$ cat src/rtl/ex_stage_reg.sv
// Execute stage: operand forwarding, ALU, branch-target add,
// and the EX/MEM pipeline latch with stall/flush control.
module ex_stage_reg #(
    parameter int WIDTH    = 32,
    parameter int REG_BITS = 5
) (
    input  logic                clk,
    input  logic                rst,
    input  logic                stall,
    input  logic                flush,
    input  logic                in_valid,
    input  logic [3:0]          operation,
    input  logic                alu_src,
    input  logic                reg_write_in,
    input  logic                mem_read_in,
    input  logic                mem_write_in,
    input  logic                mem_to_reg_in,
    input  logic                branch_in,
    input  logic [WIDTH-1:0]    pc_plus4,
    input  logic [WIDTH-1:0]    rs_data,
    input  logic [WIDTH-1:0]    rt_data,
    input  logic [WIDTH-1:0]    imm_ext,
    input  logic [REG_BITS-1:0] write_reg_in,
    input  logic [1:0]          fwd_a,
    input  logic [1:0]          fwd_b,
    input  logic [WIDTH-1:0]    ex_mem_fwd_data,
    input  logic [WIDTH-1:0]    mem_wb_fwd_data,
    output logic                ex_mem_valid,
    output logic [WIDTH-1:0]    ex_mem_alu_result,
    output logic                ex_mem_zero,
    output logic [WIDTH-1:0]    ex_mem_branch_target,
    output logic [WIDTH-1:0]    ex_mem_store_data,
    output logic [REG_BITS-1:0] ex_mem_write_reg,
    output logic                ex_mem_reg_write,
    output logic                ex_mem_mem_read,
    output logic                ex_mem_mem_write,
    output logic                ex_mem_mem_to_reg,
    output logic                ex_mem_branch
);

    localparam logic [3:0] OP_AND = 4'b0000;
    localparam logic [3:0] OP_OR  = 4'b0001;
    localparam logic [3:0] OP_ADD = 4'b0010;
    localparam logic [3:0] OP_SUB = 4'b0110;
    localparam logic [3:0] OP_SLT = 4'b0111;

    logic [WIDTH-1:0] op_a;
    logic [WIDTH-1:0] fwd_b_data;
    logic [WIDTH-1:0] op_b;
    logic [WIDTH-1:0] result;
    logic [WIDTH-1:0] target;
    logic             slt_bit;

    // Select code 11 is unused and falls back to the register file.
    always_comb begin
        op_a = rs_data;
        case (fwd_a)
            2'b01:   op_a = mem_wb_fwd_data;
            2'b10:   op_a = ex_mem_fwd_data;
            default: op_a = rs_data;
        endcase
    end

    always_comb begin
        fwd_b_data = rt_data;
        case (fwd_b)
            2'b01:   fwd_b_data = mem_wb_fwd_data;
            2'b10:   fwd_b_data = ex_mem_fwd_data;
            default: fwd_b_data = rt_data;
        endcase
    end

    assign op_b    = alu_src ? imm_ext : fwd_b_data;
    assign slt_bit = $signed(op_a) < $signed(op_b);
    assign target  = pc_plus4 + (imm_ext << 2);

    always_comb begin
        result = '0;
        case (operation)
            OP_AND:  result = op_a & op_b;
            OP_OR:   result = op_a | op_b;
            OP_ADD:  result = op_a + op_b;
            OP_SUB:  result = op_a - op_b;
            OP_SLT:  result = {{(WIDTH-1){1'b0}}, slt_bit};
            default: result = '0;
        endcase
    end

    // A bubble (in_valid low) clears the latch just like flush.
    always_ff @(posedge clk) begin
        if (rst || flush || (!stall && !in_valid)) begin
            ex_mem_valid         <= 1'b0;
            ex_mem_alu_result    <= '0;
            ex_mem_zero          <= 1'b0;
            ex_mem_branch_target <= '0;
            ex_mem_store_data    <= '0;
            ex_mem_write_reg     <= '0;
            ex_mem_reg_write     <= 1'b0;
            ex_mem_mem_read      <= 1'b0;
            ex_mem_mem_write     <= 1'b0;
            ex_mem_mem_to_reg    <= 1'b0;
            ex_mem_branch        <= 1'b0;
        end else if (!stall) begin
            ex_mem_valid         <= 1'b1;
            ex_mem_alu_result    <= result;
            ex_mem_zero          <= (result == '0);
            ex_mem_branch_target <= target;
            ex_mem_store_data    <= fwd_b_data;
            ex_mem_write_reg     <= write_reg_in;
            ex_mem_reg_write     <= reg_write_in;
            ex_mem_mem_read      <= mem_read_in;
            ex_mem_mem_write     <= mem_write_in;
            ex_mem_mem_to_reg    <= mem_to_reg_in;
            ex_mem_branch        <= branch_in;
        end
    end

endmodule

$ cat config.mk
export PLATFORM = asap7
export DESIGN_NAME = ex_stage_reg
export DESIGN_NICKNAME = d
export VERILOG_FILES = /design/src/rtl/ex_stage_reg.sv
export SDC_FILE = /design/constraint.sdc
export NUM_CORES = 1
export LEC_CHECK = 0
export BUFFER_PORTS_ARGS = -buffer_cell BUFx2_ASAP7_75t_R
export CORE_ASPECT_RATIO = 0.7
export CORE_MARGIN = 1.5
export CORE_UTILIZATION = 58
export CORNER = BC
export CTS_CLUSTER_DIAMETER = 50
export DETAILED_ROUTE_END_ITERATION = 7
export PLACE_DENSITY = 0.84
export SLEW_MARGIN = 20
export SYNTH_ARGS = -nofsm -noshare
export SYNTH_HDL_FRONTEND = slang
export SYNTH_SLANG_ARGS = --single-unit
export TNS_END_PERCENT = 100
$ cat constraint.sdc
# times in ps, capacitances in fF
create_clock -name clk -period 920 [get_ports clk]
set_input_delay 276 -clock clk [delete_from_list [all_inputs] [get_ports clk]]
set_output_delay 276 -clock clk [all_outputs]
set_load 5 [all_outputs]
# [Word-level counts from Yosys, hierarchy flattened]
# Index checks and enable logic that the tools add are counted.
[classes] add_sub_neg=3 order_cmp=1 eq_ne=8 muxes=4 bitwise=2 n_reduce_logical=7
[op_table] op="case mux 32 bit (5 select lines)" count=1
[op_table] op="case mux 32 bit (2 select lines)" count=2
[op_table] op="adder 32 bit" count=2
[op_table] op="AND 32 bit" count=1
[op_table] op="logical NOT 32 bit" count=1
[op_table] op="less-than comparator 32 bit" count=1
[op_table] op="two-way mux 32 bit" count=1
[op_table] op="OR 32 bit" count=1
[op_table] op="subtractor 32 bit" count=1
[op_table] op="== test 4 x 3 -> 1 bit, second input constant" count=2
[op_table] op="== test 2 x 1 -> 1 bit, second input constant" count=2
[op_table] op="== test 2 bit, second input constant" count=2
[op_table] op="== test 4 x 1 -> 1 bit, second input constant" count=1
[op_table] op="== test 4 x 2 -> 1 bit, second input constant" count=1
[op_table] op="logical NOT 4 bit" count=1
[op_table] op="logical NOT 1 bit" count=2
[op_table] op="logical OR 1 bit" count=2
[op_table] op="logical AND 1 bit" count=1
[totals] ff_bits=108 out_inout_bits=108 word_cells=36

# [Logic depth before layout (Yosys ltp)]
# Gate-level depths: netlist of run 1.
[depth] word_depth=6 mapped_depth=29 ltp_nobuf=27

# [Worst setup path after synthesis of run 1]
# Ideal clock, no wire load.
[synth_timing] kind="input to register" startpoint="in fwd_b[1]" endpoint="reg ex_mem_zero" setup_time_ps=15.4 arrival_time_ps=854.5 slack_ps=50.2 cell_stages=28 n_path_buf=2 path_cell_list="BUFx6f > BUFx12f > NAND2x1 > OA211x2 > AOI221x1 > XNOR2x2 > AND3x1 > AOI211x1 > OR3x1 > NAND2x1 > AO21x1 > AOI21x1 > MAJx2 > MAJx2 > MAJx2 > MAJx2 > FAx1 > INVx1 > AND5x1 > AO221x1 > OR3x1 > INVx1 > AND4x1 > AND5x2 > AND5x1 > AND5x1 > AND5x1 > AO33x2"
[synth_between] elab_chain_cells=6 elab_cells_between_ends=11 cone_classes="add/sub: 2; order compare: 1; eq/ne: 2; mux: 3; bitwise: 2; reduce/logical: 1"
[synth_rtl] element="start: declaration" line="25" rtl="input logic [1:0] fwd_b,"
[synth_rtl] element="== test 2 bit or == test 2 x 1 -> 1 bit (tied branches)" line="66" rtl="case (fwd_b)"
[synth_rtl] element="case mux 32 bit (2 select lines) (*)" line="66"
[synth_rtl] element="two-way mux 32 bit (*)" line="73" rtl="assign op_b = alu_src ? imm_ext : fwd_b_data;"
[synth_rtl] element="subtractor 32 bit (tied with other cells)" line="83" rtl="OP_SUB: result = op_a - op_b;"
[synth_rtl] element="case mux 32 bit (5 select lines) (*)" line="79" rtl="case (operation)"
[synth_rtl] element="logical NOT 32 bit (*)" line="106" rtl="ex_mem_zero <= (result == '0);"
[synth_rtl] element="end signal: assignment" line="106"
[synth_rtl] element="end: declaration" line="30" rtl="output logic ex_mem_zero,"
# Mark *: on every way between the ends. The rest lies on a longest branch, timed or not.
# A chain may end at the register's enable or synchronous reset.

# [Worst setup path in the final report of run 1]
# Same ends and word-level chain as after synthesis.

==> results of run 1 <==
area by class of cell:
| type | instances | area, µm² |
|---|---|---|
| clock buffer | 10 | 2.01 |
| multi-input combinational | 1484 | 168 |
| sequential | 108 | 31.5 |
| timing repair buffer | 389 | 30.8 |
| tap | 118 | 3.44 |
| clock inverter | 6 | 1.39 |
| fill | 1956 | 122 |
| inverter | 252 | 11.1 |
cells by family after synthesis:
| group | count (synthesis) |
|---|---|
| compound gates | 655 |
| xor+xnor | 120 |
| fa+ha+maj | 98 |
| buf+inv | 362 |
| flops | 108 |
| simple gates | 611 |
per-layer routing:
layer	GRT usage [%]	wire length, µm	up-vias
M5	4.58	340	6
M2	30.7	1980	10412
M7	0	0	-
M4	5.62	1010	310
M6	0	6	0
M3	29.6	2990	1752
M1	-	-	7417
metrics by stage:
step / hold WS (ps) / instances
2_1_floorplan: 40.2 / 1954
3_3_place_gp: 42.0 / 2350
3_5_place_dp: 41.8 / 2350
4_1_cts: 42.6 / 2366
5_1_grt: 43.7 / 2367
6_report: 42.5 / 2367
path summary, 6_finish.rpt:
| path | start | end | slack, ps |
|---|---|---|---|
| setup / recovery | fwd_b[1] | ex_mem_zero | 49 |
| hold / removal | ex_mem_alu_result[28] | ex_mem_alu_result[28] | 42 |
| setup reg to reg | ex_mem_branch_target[7] | ex_mem_branch_target[7] | 821 |
| hold reg to reg | ex_mem_alu_result[28] | ex_mem_alu_result[28] | 42 |
worst max-delay path: cells and delay by family:
kind / cells / cell delay [ps]
XOR/XNOR: 1 / 28
AO/OA/AOI/OAI: 9 / 167
AND/OR/NAND/NOR: 9 / 218
buffers and inverters: 5 / 86
adder cells (fa/ha/maj): 5 / 113
synthesized netlist by cell type (6+ instances only):
cell        n  area share, %
AO32x1      6           0.32
AND3x1     42            1.7
MAJx2      94            5.6
NAND2x1   161            6.4
OA31x2     11            1.1
AND5x1      6           0.32
BUFx4f      6           0.32
AO211x2     9           0.96
AND4x1     15           0.70
OA21x2     36            1.7
NOR2x1    100            4.0
XOR2x2     44            3.2
INVx1     250            5.0
DFFHQNx1  108             14
OR4x1       7           0.33
OR2x2      42            1.7
AOI21x1    41            2.2
OR3x1      47            1.9
AO221x1    28            1.9
BUFx2      88            2.9
AOI22x1     9           0.60
AOI211x1   52            4.1
AO21x1    209            8.3
AOI221x1   32            3.0
OA211x2   179            9.5
AND2x2    181            7.2
OAI21x1    16           0.85
XNOR2x2    74            5.4
BUFx3       9           0.36
AO31x2      6           0.64
power groups by stage:
| stage | clock network, W | logic [W] | registers, W |
|---|---|---|---|
| finish | 0.000148 | 0.000525 | 0.000188 |
| global route | 0.000154 | 0.000538 | 0.000188 |
| CTS | 0.000149 | 0.000518 | 0.000189 |
| detailed placement | 0 | 0.000517 | 0.000195 |
| global placement | 0 | 0.000510 | 0.000195 |
| floorplan | 0 | 0.000426 | 0.000195 |
==> results.sh, run 1 <==
export IMPL_ir_drop_mv=1.56
export IMPL_critical_path_class="primary input to flop"
export IMPL_drc_errors=0
export IMPL_run_status="completed"
export IMPL_synth_comb_area_leader="compound AO/OA/AOI/OAI gates"
export IMPL_syn_inst=1954
export IMPL_cts_tree="built"
export IMPL_gr_total_overflow=0
export IMPL_grt_first_pass_wirelength_um=9370
export IMPL_diodes=0
export IMPL_syn_area_um2=219
export IMPL_seqPwrFrac_pct=21.9
export IMPL_die_area_um2=506
export IMPL_finalHoldViolations=0
export IMPL_rows=59
export IMPL_finalWorstSetupSlack_ps=48.7
export IMPL_setup_tns_ps=0
export IMPL_ys_flop_type="DFFHQNx1"
export IMPL_max_cap_violations=0
export IMPL_skew_ps=0
export IMPL_maxSlewHeadroom_pct=32.0
export IMPL_final_cell_mix="320 x BUFx2, 249 x INVx1, 209 x AO21x1, 181 x AND2x2, 179 x OA211x2"
export IMPL_combPwrFrac_pct=61.0
export IMPL_synthesis_nets=2174
export IMPL_postCtsHoldBufs=0
export IMPL_drive_gt1_share_pct=49.0
export IMPL_crit_path_top_delay_cell="AND5x1"
export IMPL_synth_xor_area_share_pct=8.79
export IMPL_dp_slack_ps=6.80
export IMPL_setup_violations=0
export IMPL_async_reset_ff_share_pct=0
export IMPL_period_needed_ps=871
export IMPL_port_buffers=323
export IMPL_finalInstanceArea_um2=248
export IMPL_layout_nets=2464
export IMPL_final_util_pct=67.0
export IMPL_r2r_cells=4
export IMPL_grt_pass1_vias=17728
export IMPL_cts_buffers=9
export IMPL_pwr_density_cell_nw_per_um2=3470
export IMPL_worst_skew_pair_late_latency_ps=46
export IMPL_ys_types=50
export IMPL_routed_wl_um=6340
export IMPL_worst_pin_slew_ps=217
export IMPL_drv_slew=0
export IMPL_clk_pin_slew_ps=20
export IMPL_reg_top3="ex_mem_alu_result x32, ex_mem_branch_target x32, ex_mem_store_data x32"
export IMPL_max_stage_delay_ps=32
export IMPL_synth_avg_cell_area_um2=0.112
export IMPL_switching_share_pct=41.1
export IMPL_p_switching_w=0.000354
export IMPL_firstDrtPassIters=8
export IMPL_hp_class="flop to flop"
export IMPL_cts_setup_buffers=0
export IMPL_layout_commonest_cell="BUFx2"
export IMPL_area_growth_pct=13.0
export IMPL_htree_levels=3
export IMPL_clk_path_buf_depth=2
export IMPL_wire_per_inst_um=2.68
export IMPL_dr_first_iter_drc_count=511
export IMPL_cp_max_fo=33
export IMPL_hpwl_um=5200
export IMPL_vias_per_cell=8.41
export IMPL_seq_area_frac_synth_pct=14.4
export IMPL_ctsRootBufferMaster="BUFx8"
export IMPL_via_count=19897
export IMPL_dieWidth_um=26.2
export IMPL_die_y_um=19.3
export IMPL_period_share_pct=94.7
export IMPL_cp_required_ps=957
export IMPL_placed_area_um2=244
export IMPL_worstPathArrival_ps=909
export IMPL_rsz0062_at_grt="no"
export IMPL_start_util_pct=59.3
export IMPL_synthSimpleGateAreaFrac_pct=24.9
export IMPL_hold_depth=1
export IMPL_synthAdderAreaFrac_pct=5.99
export IMPL_intPower_w=0.000507
export IMPL_power_w=0.000861
export IMPL_grt_start_max_net_pins=129
export IMPL_fmax_ghz=1.15
export IMPL_clkPwrFrac_pct=17.2
export IMPL_ys_ff_latch=108
export IMPL_clock_sinks=108
export IMPL_gp_congestion=0.646
export IMPL_worstSetupEndpointType="flop"
export IMPL_pin_count=324
export IMPL_ctsResizeCount=0
export IMPL_leakage_nw=164
export IMPL_ant_nets=0
export IMPL_core_area_um2=370
export IMPL_synth_compound_area_share_pct=36.7
export IMPL_grtUsageTotal_pct=14.5
export IMPL_critical_path_startpoint_type="primary input"
export IMPL_ys_warn_count=1
Note: power is estimated with default switching activity, not from simulation.
==> inputs of run 2 (changes only) <==
CORE_UTILIZATION = 50   (was 58)
PLACE_DENSITY = 0.74   (was 0.84)
==> run 2 against run 1 <==
Clock skew unchanged. Count of clock-buffer cells in the layout down 1. Sequential power about the same. Clock power down 6%. Combinational power about the same. Total power down 1.3%. Critical path type unchanged. Fmax down 1.8%.
==> results.sh, run 2 (synthesis gave the netlist of run 1 again) <==
export IMPL_layout_nets=2461
export IMPL_postCtsHoldBufs=0
export IMPL_max_cap_violations=0
export IMPL_gr_total_overflow=0
export IMPL_hp_class="flop to flop"
export IMPL_diodes=0
export IMPL_port_buffers=323
export IMPL_clk_pin_slew_ps=22
export IMPL_reg2reg_slack_ps=819
export IMPL_critical_path_class="primary input to flop"
export IMPL_worst_skew_pair_late_latency_ps=46
export IMPL_reg_top3="ex_mem_alu_result x32, ex_mem_branch_target x32, ex_mem_store_data x32"
export IMPL_finalHoldViolations=0
export IMPL_critical_path_startpoint_type="primary input"
export IMPL_worstPathArrival_ps=925
export IMPL_r2r_start="ex_mem_branch_target[7]"
export IMPL_setup_violations=0
export IMPL_dieWidth_um=28.0
export IMPL_pin_count=324
export IMPL_min_to="ex_mem_alu_result[14]"
export IMPL_core_area_um2=432
export IMPL_r2r_cells=4
export IMPL_period_needed_ps=887
export IMPL_wire_per_inst_um=2.73
export IMPL_dr_first_iter_drc_count=529
export IMPL_ir_drop_mv=1.45
export IMPL_ctsRootBufferMaster="BUFx8"
export IMPL_rows=64
export IMPL_clock_sinks=108
export IMPL_grtUsageTotal_pct=13.1
export IMPL_min_from="ex_mem_alu_result[14]"
export IMPL_rsz0062_at_grt="no"
export IMPL_layout_commonest_cell="BUFx2"
export IMPL_reg2reg_to="ex_mem_branch_target[7]"
export IMPL_setup_tns_ps=0
export IMPL_fmax_ghz=1.13
export IMPL_drive_gt1_share_pct=48.9
export IMPL_cp_max_fo=55
export IMPL_cp_required_ps=957
export IMPL_grt_first_pass_wirelength_um=9650
export IMPL_worstSetupEndpointType="flop"
export IMPL_die_area_um2=575
export IMPL_via_count=19494
export IMPL_worst_pin_slew_ps=219
export IMPL_routed_wl_um=6470
export IMPL_run_status="completed"
export IMPL_area_growth_pct=12.7
export IMPL_gp_congestion=0.645
export IMPL_skew_ps=0
export IMPL_pwr_density_cell_nw_per_um2=3430
export IMPL_hold_depth=1
export IMPL_drc_errors=0
export IMPL_clk_path_buf_depth=2
export IMPL_hpwl_um=5350
export IMPL_ctsResizeCount=0
export IMPL_final_cell_mix="320 x BUFx2, 249 x INVx1, 209 x AO21x1, 181 x AND2x2, 179 x OA211x2"
export IMPL_die_y_um=20.5
export IMPL_cts_setup_buffers=0
export IMPL_htree_levels=3
export IMPL_start_util_pct=50.8
export IMPL_period_share_pct=96.5
export IMPL_firstDrtPassIters=4
export IMPL_leakage_nw=163
export IMPL_cts_buffers=9
export IMPL_grt_pass1_vias=17786
export IMPL_drv_slew=0
export IMPL_ant_nets=0
export IMPL_maxSlewHeadroom_pct=31.5
export IMPL_vias_per_cell=8.21
export IMPL_grt_start_max_net_pins=112
export IMPL_cts_tree="built"
export IMPL_power_w=0.000849
-- run 2: cell types whose count changed in the layout (fill, tap and decap cells not counted) --
cell          before  now
CKINVDCx11         0    1
BUFx3             53   55
BUFx24             2    1
INVx8              1    0
CKINVDCx6p67       1    0
INVx6              1    2
CKINVDCx8          1    2
BUFx16f            1    0
BUFx6f            14   10
-- run 2: routing by layer --
layer | routed length [µm] | GRT usage (%) | vias up
M5 | 322 | 3.96 | 2
M3 | 3100 | 26.7 | 1455
M4 | 903 | 5.52 | 267
M6 | 0 | 0 | 0
M7 | 0 | 0 | -
M2 | 2150 | 27.3 | 10358
M1 | - | - | 7412
-- run 2: final cells by class --
cell class / instances / area, µm²
Fill cell: 2331 / 185
Multi-Input combinational cell: 1484 / 168
Sequential cell: 108 / 31.5
Timing Repair Buffer: 386 / 30.0
Inverter: 252 / 11.1
Tap cell: 128 / 3.73
Clock inverter: 7 / 1.71
Clock buffer: 9 / 1.57
-- run 2: worst max-delay path by stage --
stage	startpoint	cells after the start	slack, ps	to
floorplan	fwd_b[1]	28	50	ex_mem_zero
detailed placement	fwd_b[0]	27	4	ex_mem_zero
global placement	fwd_b[0]	27	11	ex_mem_zero
global route	fwd_b[1]	29	33	ex_mem_zero
finish	fwd_b[1]	26	33	ex_mem_zero
CTS	fwd_b[0]	27	58	ex_mem_zero
-- run 2: worst max-delay path, stage by stage --
cell	delay (ps)
BUFx3	19
BUFx24	26
BUFx3	35
BUFx3	34
NAND2x1	19
OA211x2	24
OA31x2	30
XNOR2x2	35
NOR2x1	12
AOI21x1	13
MAJx2	28
MAJx2	22
MAJx2	19
MAJx2	20
FAx1	26
INVx1	10
AND5x1	16
AO221x1	24
OR3x1	22
INVx1	7
AND4x1	24
AND5x2	29
AND5x1	32
AND5x1	31
AND5x1	31
AO33x2	22
-- run 2: power by group --
group | leakage (nW) | switching [W] | total (W) | internal, W
logic | 143 | 0.000269 | 0.000522 | 0.000253
registers | 17.7 | 0.00000284 | 0.000188 | 0.000185
clock network | 2.28 | 0.0000846 | 0.000139 | 0.0000544
-- run 2: metrics by stage --
stage | hold slack (ps) | setup WS (ps) | std cells | area (µm²) | utilization [%]
floorplan | 40.2 | 50.2 | 1954 | 219 | -
global route | 45.9 | 32.7 | 2374 | 247 | 57.2
global placement | 43.0 | 11.1 | 2358 | 244 | 56.5
detailed placement | 43.2 | 4.10 | 2358 | 244 | 56.5
finish | 44.3 | 32.6 | 2374 | 247 | 57.2
CTS | 43.9 | 57.6 | 2374 | 247 | 57.2
==> inputs of run 3 (changes only) <==
clock period = 984 ps   (was 920 ps; I/O delays follow)
==> run 3 against run 2 <==
Worst hold slack lost 2.2 ps. Register-to-register slack gained 65 ps. Setup slack gained 20 ps. Core utilization shrank 0.53 points. Total power shrank 7.4%. Via count is essentially flat. Largest cell class unchanged. Critical endpoint unchanged. Count of clock-buffer cells in the layout is the same. Wire length is essentially flat. Clock skew is the same. Die area is the same.
==> results.sh, run 3 (synthesis gave the netlist of run 1 again) <==
export IMPL_run_status="completed"
export IMPL_skew_ps=0
export IMPL_final_cell_mix="320 x BUFx2, 249 x INVx1, 209 x AO21x1, 181 x AND2x2, 179 x OA211x2"
export IMPL_setup_violations=0
export IMPL_power_w=0.000786
export IMPL_cts_setup_buffers=0
export IMPL_hp_class="flop to flop"
export IMPL_worst_skew_pair_late_latency_ps=46
export IMPL_cp_max_fo=21
export IMPL_critical_path_startpoint_type="primary input"
export IMPL_drive_gt1_share_pct=48.4
export IMPL_max_stage_delay_ps=37
export IMPL_clk_path_buf_depth=2
export IMPL_via_count=19495
export IMPL_min_from="ex_mem_alu_result[28]"
export IMPL_worstPathArrival_ps=970
export IMPL_firstDrtPassIters=4
export IMPL_ir_drop_mv=1.38
export IMPL_placed_cells=2333
export IMPL_drc_errors=0
export IMPL_fmax_ghz=1.07
export IMPL_htree_levels=3
export IMPL_reg_top3="ex_mem_alu_result x32, ex_mem_branch_target x32, ex_mem_store_data x32"
export IMPL_grt_first_pass_wirelength_um=9620
export IMPL_cp_startpoint="alu_src"
export IMPL_ctsResizeCount=0
export IMPL_reg2reg_slack_ps=884
export IMPL_cp_required_ps=1023
export IMPL_start_util_pct=50.8
export IMPL_max_cap_violations=0
export IMPL_reg2reg_to="ex_mem_branch_target[7]"
export IMPL_critical_path_class="primary input to flop"
export IMPL_r2r_cells=4
export IMPL_vias_per_cell=8.30
export IMPL_finalHoldViolations=0
export IMPL_maxSlewHeadroom_pct=32.7
export IMPL_wire_per_inst_um=2.75
export IMPL_core_area_um2=432
export IMPL_cts_tree="built"
export IMPL_grtUsageTotal_pct=13.0
export IMPL_diodes=0
export IMPL_dieWidth_um=28.0
export IMPL_routed_wl_um=6470
export IMPL_layout_commonest_cell="BUFx2"
export IMPL_setup_tns_ps=0
export IMPL_grt_pass1_vias=17688
export IMPL_hpwl_um=5290
export IMPL_worst_pin_slew_ps=215
export IMPL_layout_nets=2436
export IMPL_clock_sinks=108
export IMPL_period_needed_ps=931
export IMPL_gr_total_overflow=0
export IMPL_clk_pin_slew_ps=20
export IMPL_wl_m4_um=920
export IMPL_wl_m2_um=2150
export IMPL_finalWorstSetupSlack_ps=53.0
export IMPL_period_share_pct=94.6
export IMPL_gp_congestion=0.645
export IMPL_leakage_nw=161
export IMPL_dr_first_iter_drc_count=445
export IMPL_die_area_um2=575
export IMPL_die_y_um=20.5
export IMPL_ant_nets=0
export IMPL_dp_slack_ps=18.2
export IMPL_worstSetupEndpointType="flop"
export IMPL_grt_start_max_net_pins=112
export IMPL_pin_count=324
export IMPL_area_growth_pct=11.7
export IMPL_hold_depth=1
export IMPL_drv_slew=0
export IMPL_min_to="ex_mem_alu_result[28]"
export IMPL_rsz0062_at_grt="no"
export IMPL_rows=64
export IMPL_postCtsHoldBufs=0
export IMPL_ctsRootBufferMaster="BUFx8"
export IMPL_crit_path_top_delay_cell="NOR2x2"
export IMPL_dr_wl_m3_um=3090
export IMPL_pwr_density_cell_nw_per_um2=3210
export IMPL_cts_buffers=9
export IMPL_port_buffers=323
export IMPL_final_cells=2349
export IMPL_r2r_start="ex_mem_branch_target[7]"
-- run 3: per-layer routing --
metal	global-route usage [%]	share of wire, %	vias up
M1	-	-	7361
M2	27.6	33	10353
M3	26.3	48	1482
M4	5.57	14	291
M5	3.78	4.7	8
M6	0	0.015	0
M7	0	0	-
-- run 3: how the worst max path moves through the flow --
stage | endpoint | slack (ps) | depth (start not counted)
final | ex_mem_zero | 53 | 27
after detailed placement | ex_mem_zero | 18 | 27
after floorplan | ex_mem_zero | 95 | 28
after global placement | ex_mem_zero | 27 | 27
after global routing | ex_mem_zero | 48 | 27
after CTS | ex_mem_zero | 72 | 27
-- run 3: worst max-delay path: cells and delay by family --
family | cells | cell delay, ps
AND/OR/NAND/NOR | 12 | 334
AO/OA/AOI/OAI | 7 | 163
adder cells (fa/ha/maj) | 5 | 115
buffers and inverters | 3 | 45
-- run 3: area by class of cell --
type / instances / area (µm²)
Clock buffer: 9 / 1.57
Clock inverter: 7 / 1.91
Fill cell: 2452 / 187
Inverter: 252 / 11.1
Multi-Input combinational cell: 1484 / 168
Sequential cell: 108 / 31.5
Tap cell: 128 / 3.73
Timing Repair Buffer: 361 / 27.6
-- run 3: power by group --
group          total (W)  internal (W)  switching, W
clock           0.000130     0.0000509     0.0000790
combinational   0.000480      0.000231      0.000250
sequential      0.000176      0.000173    0.00000267
total           0.000786      0.000455      0.000331
-- run 3: metrics by stage --
step	cell area (µm²)	utilization (%)	hold slack, ps
2_1_floorplan	219	-	40.2
3_3_place_gp	242	55.9	41.9
3_5_place_dp	242	55.9	41.7
4_1_cts	245	56.7	42.4
5_1_grt	245	56.7	44.3
6_report	245	56.7	42.1
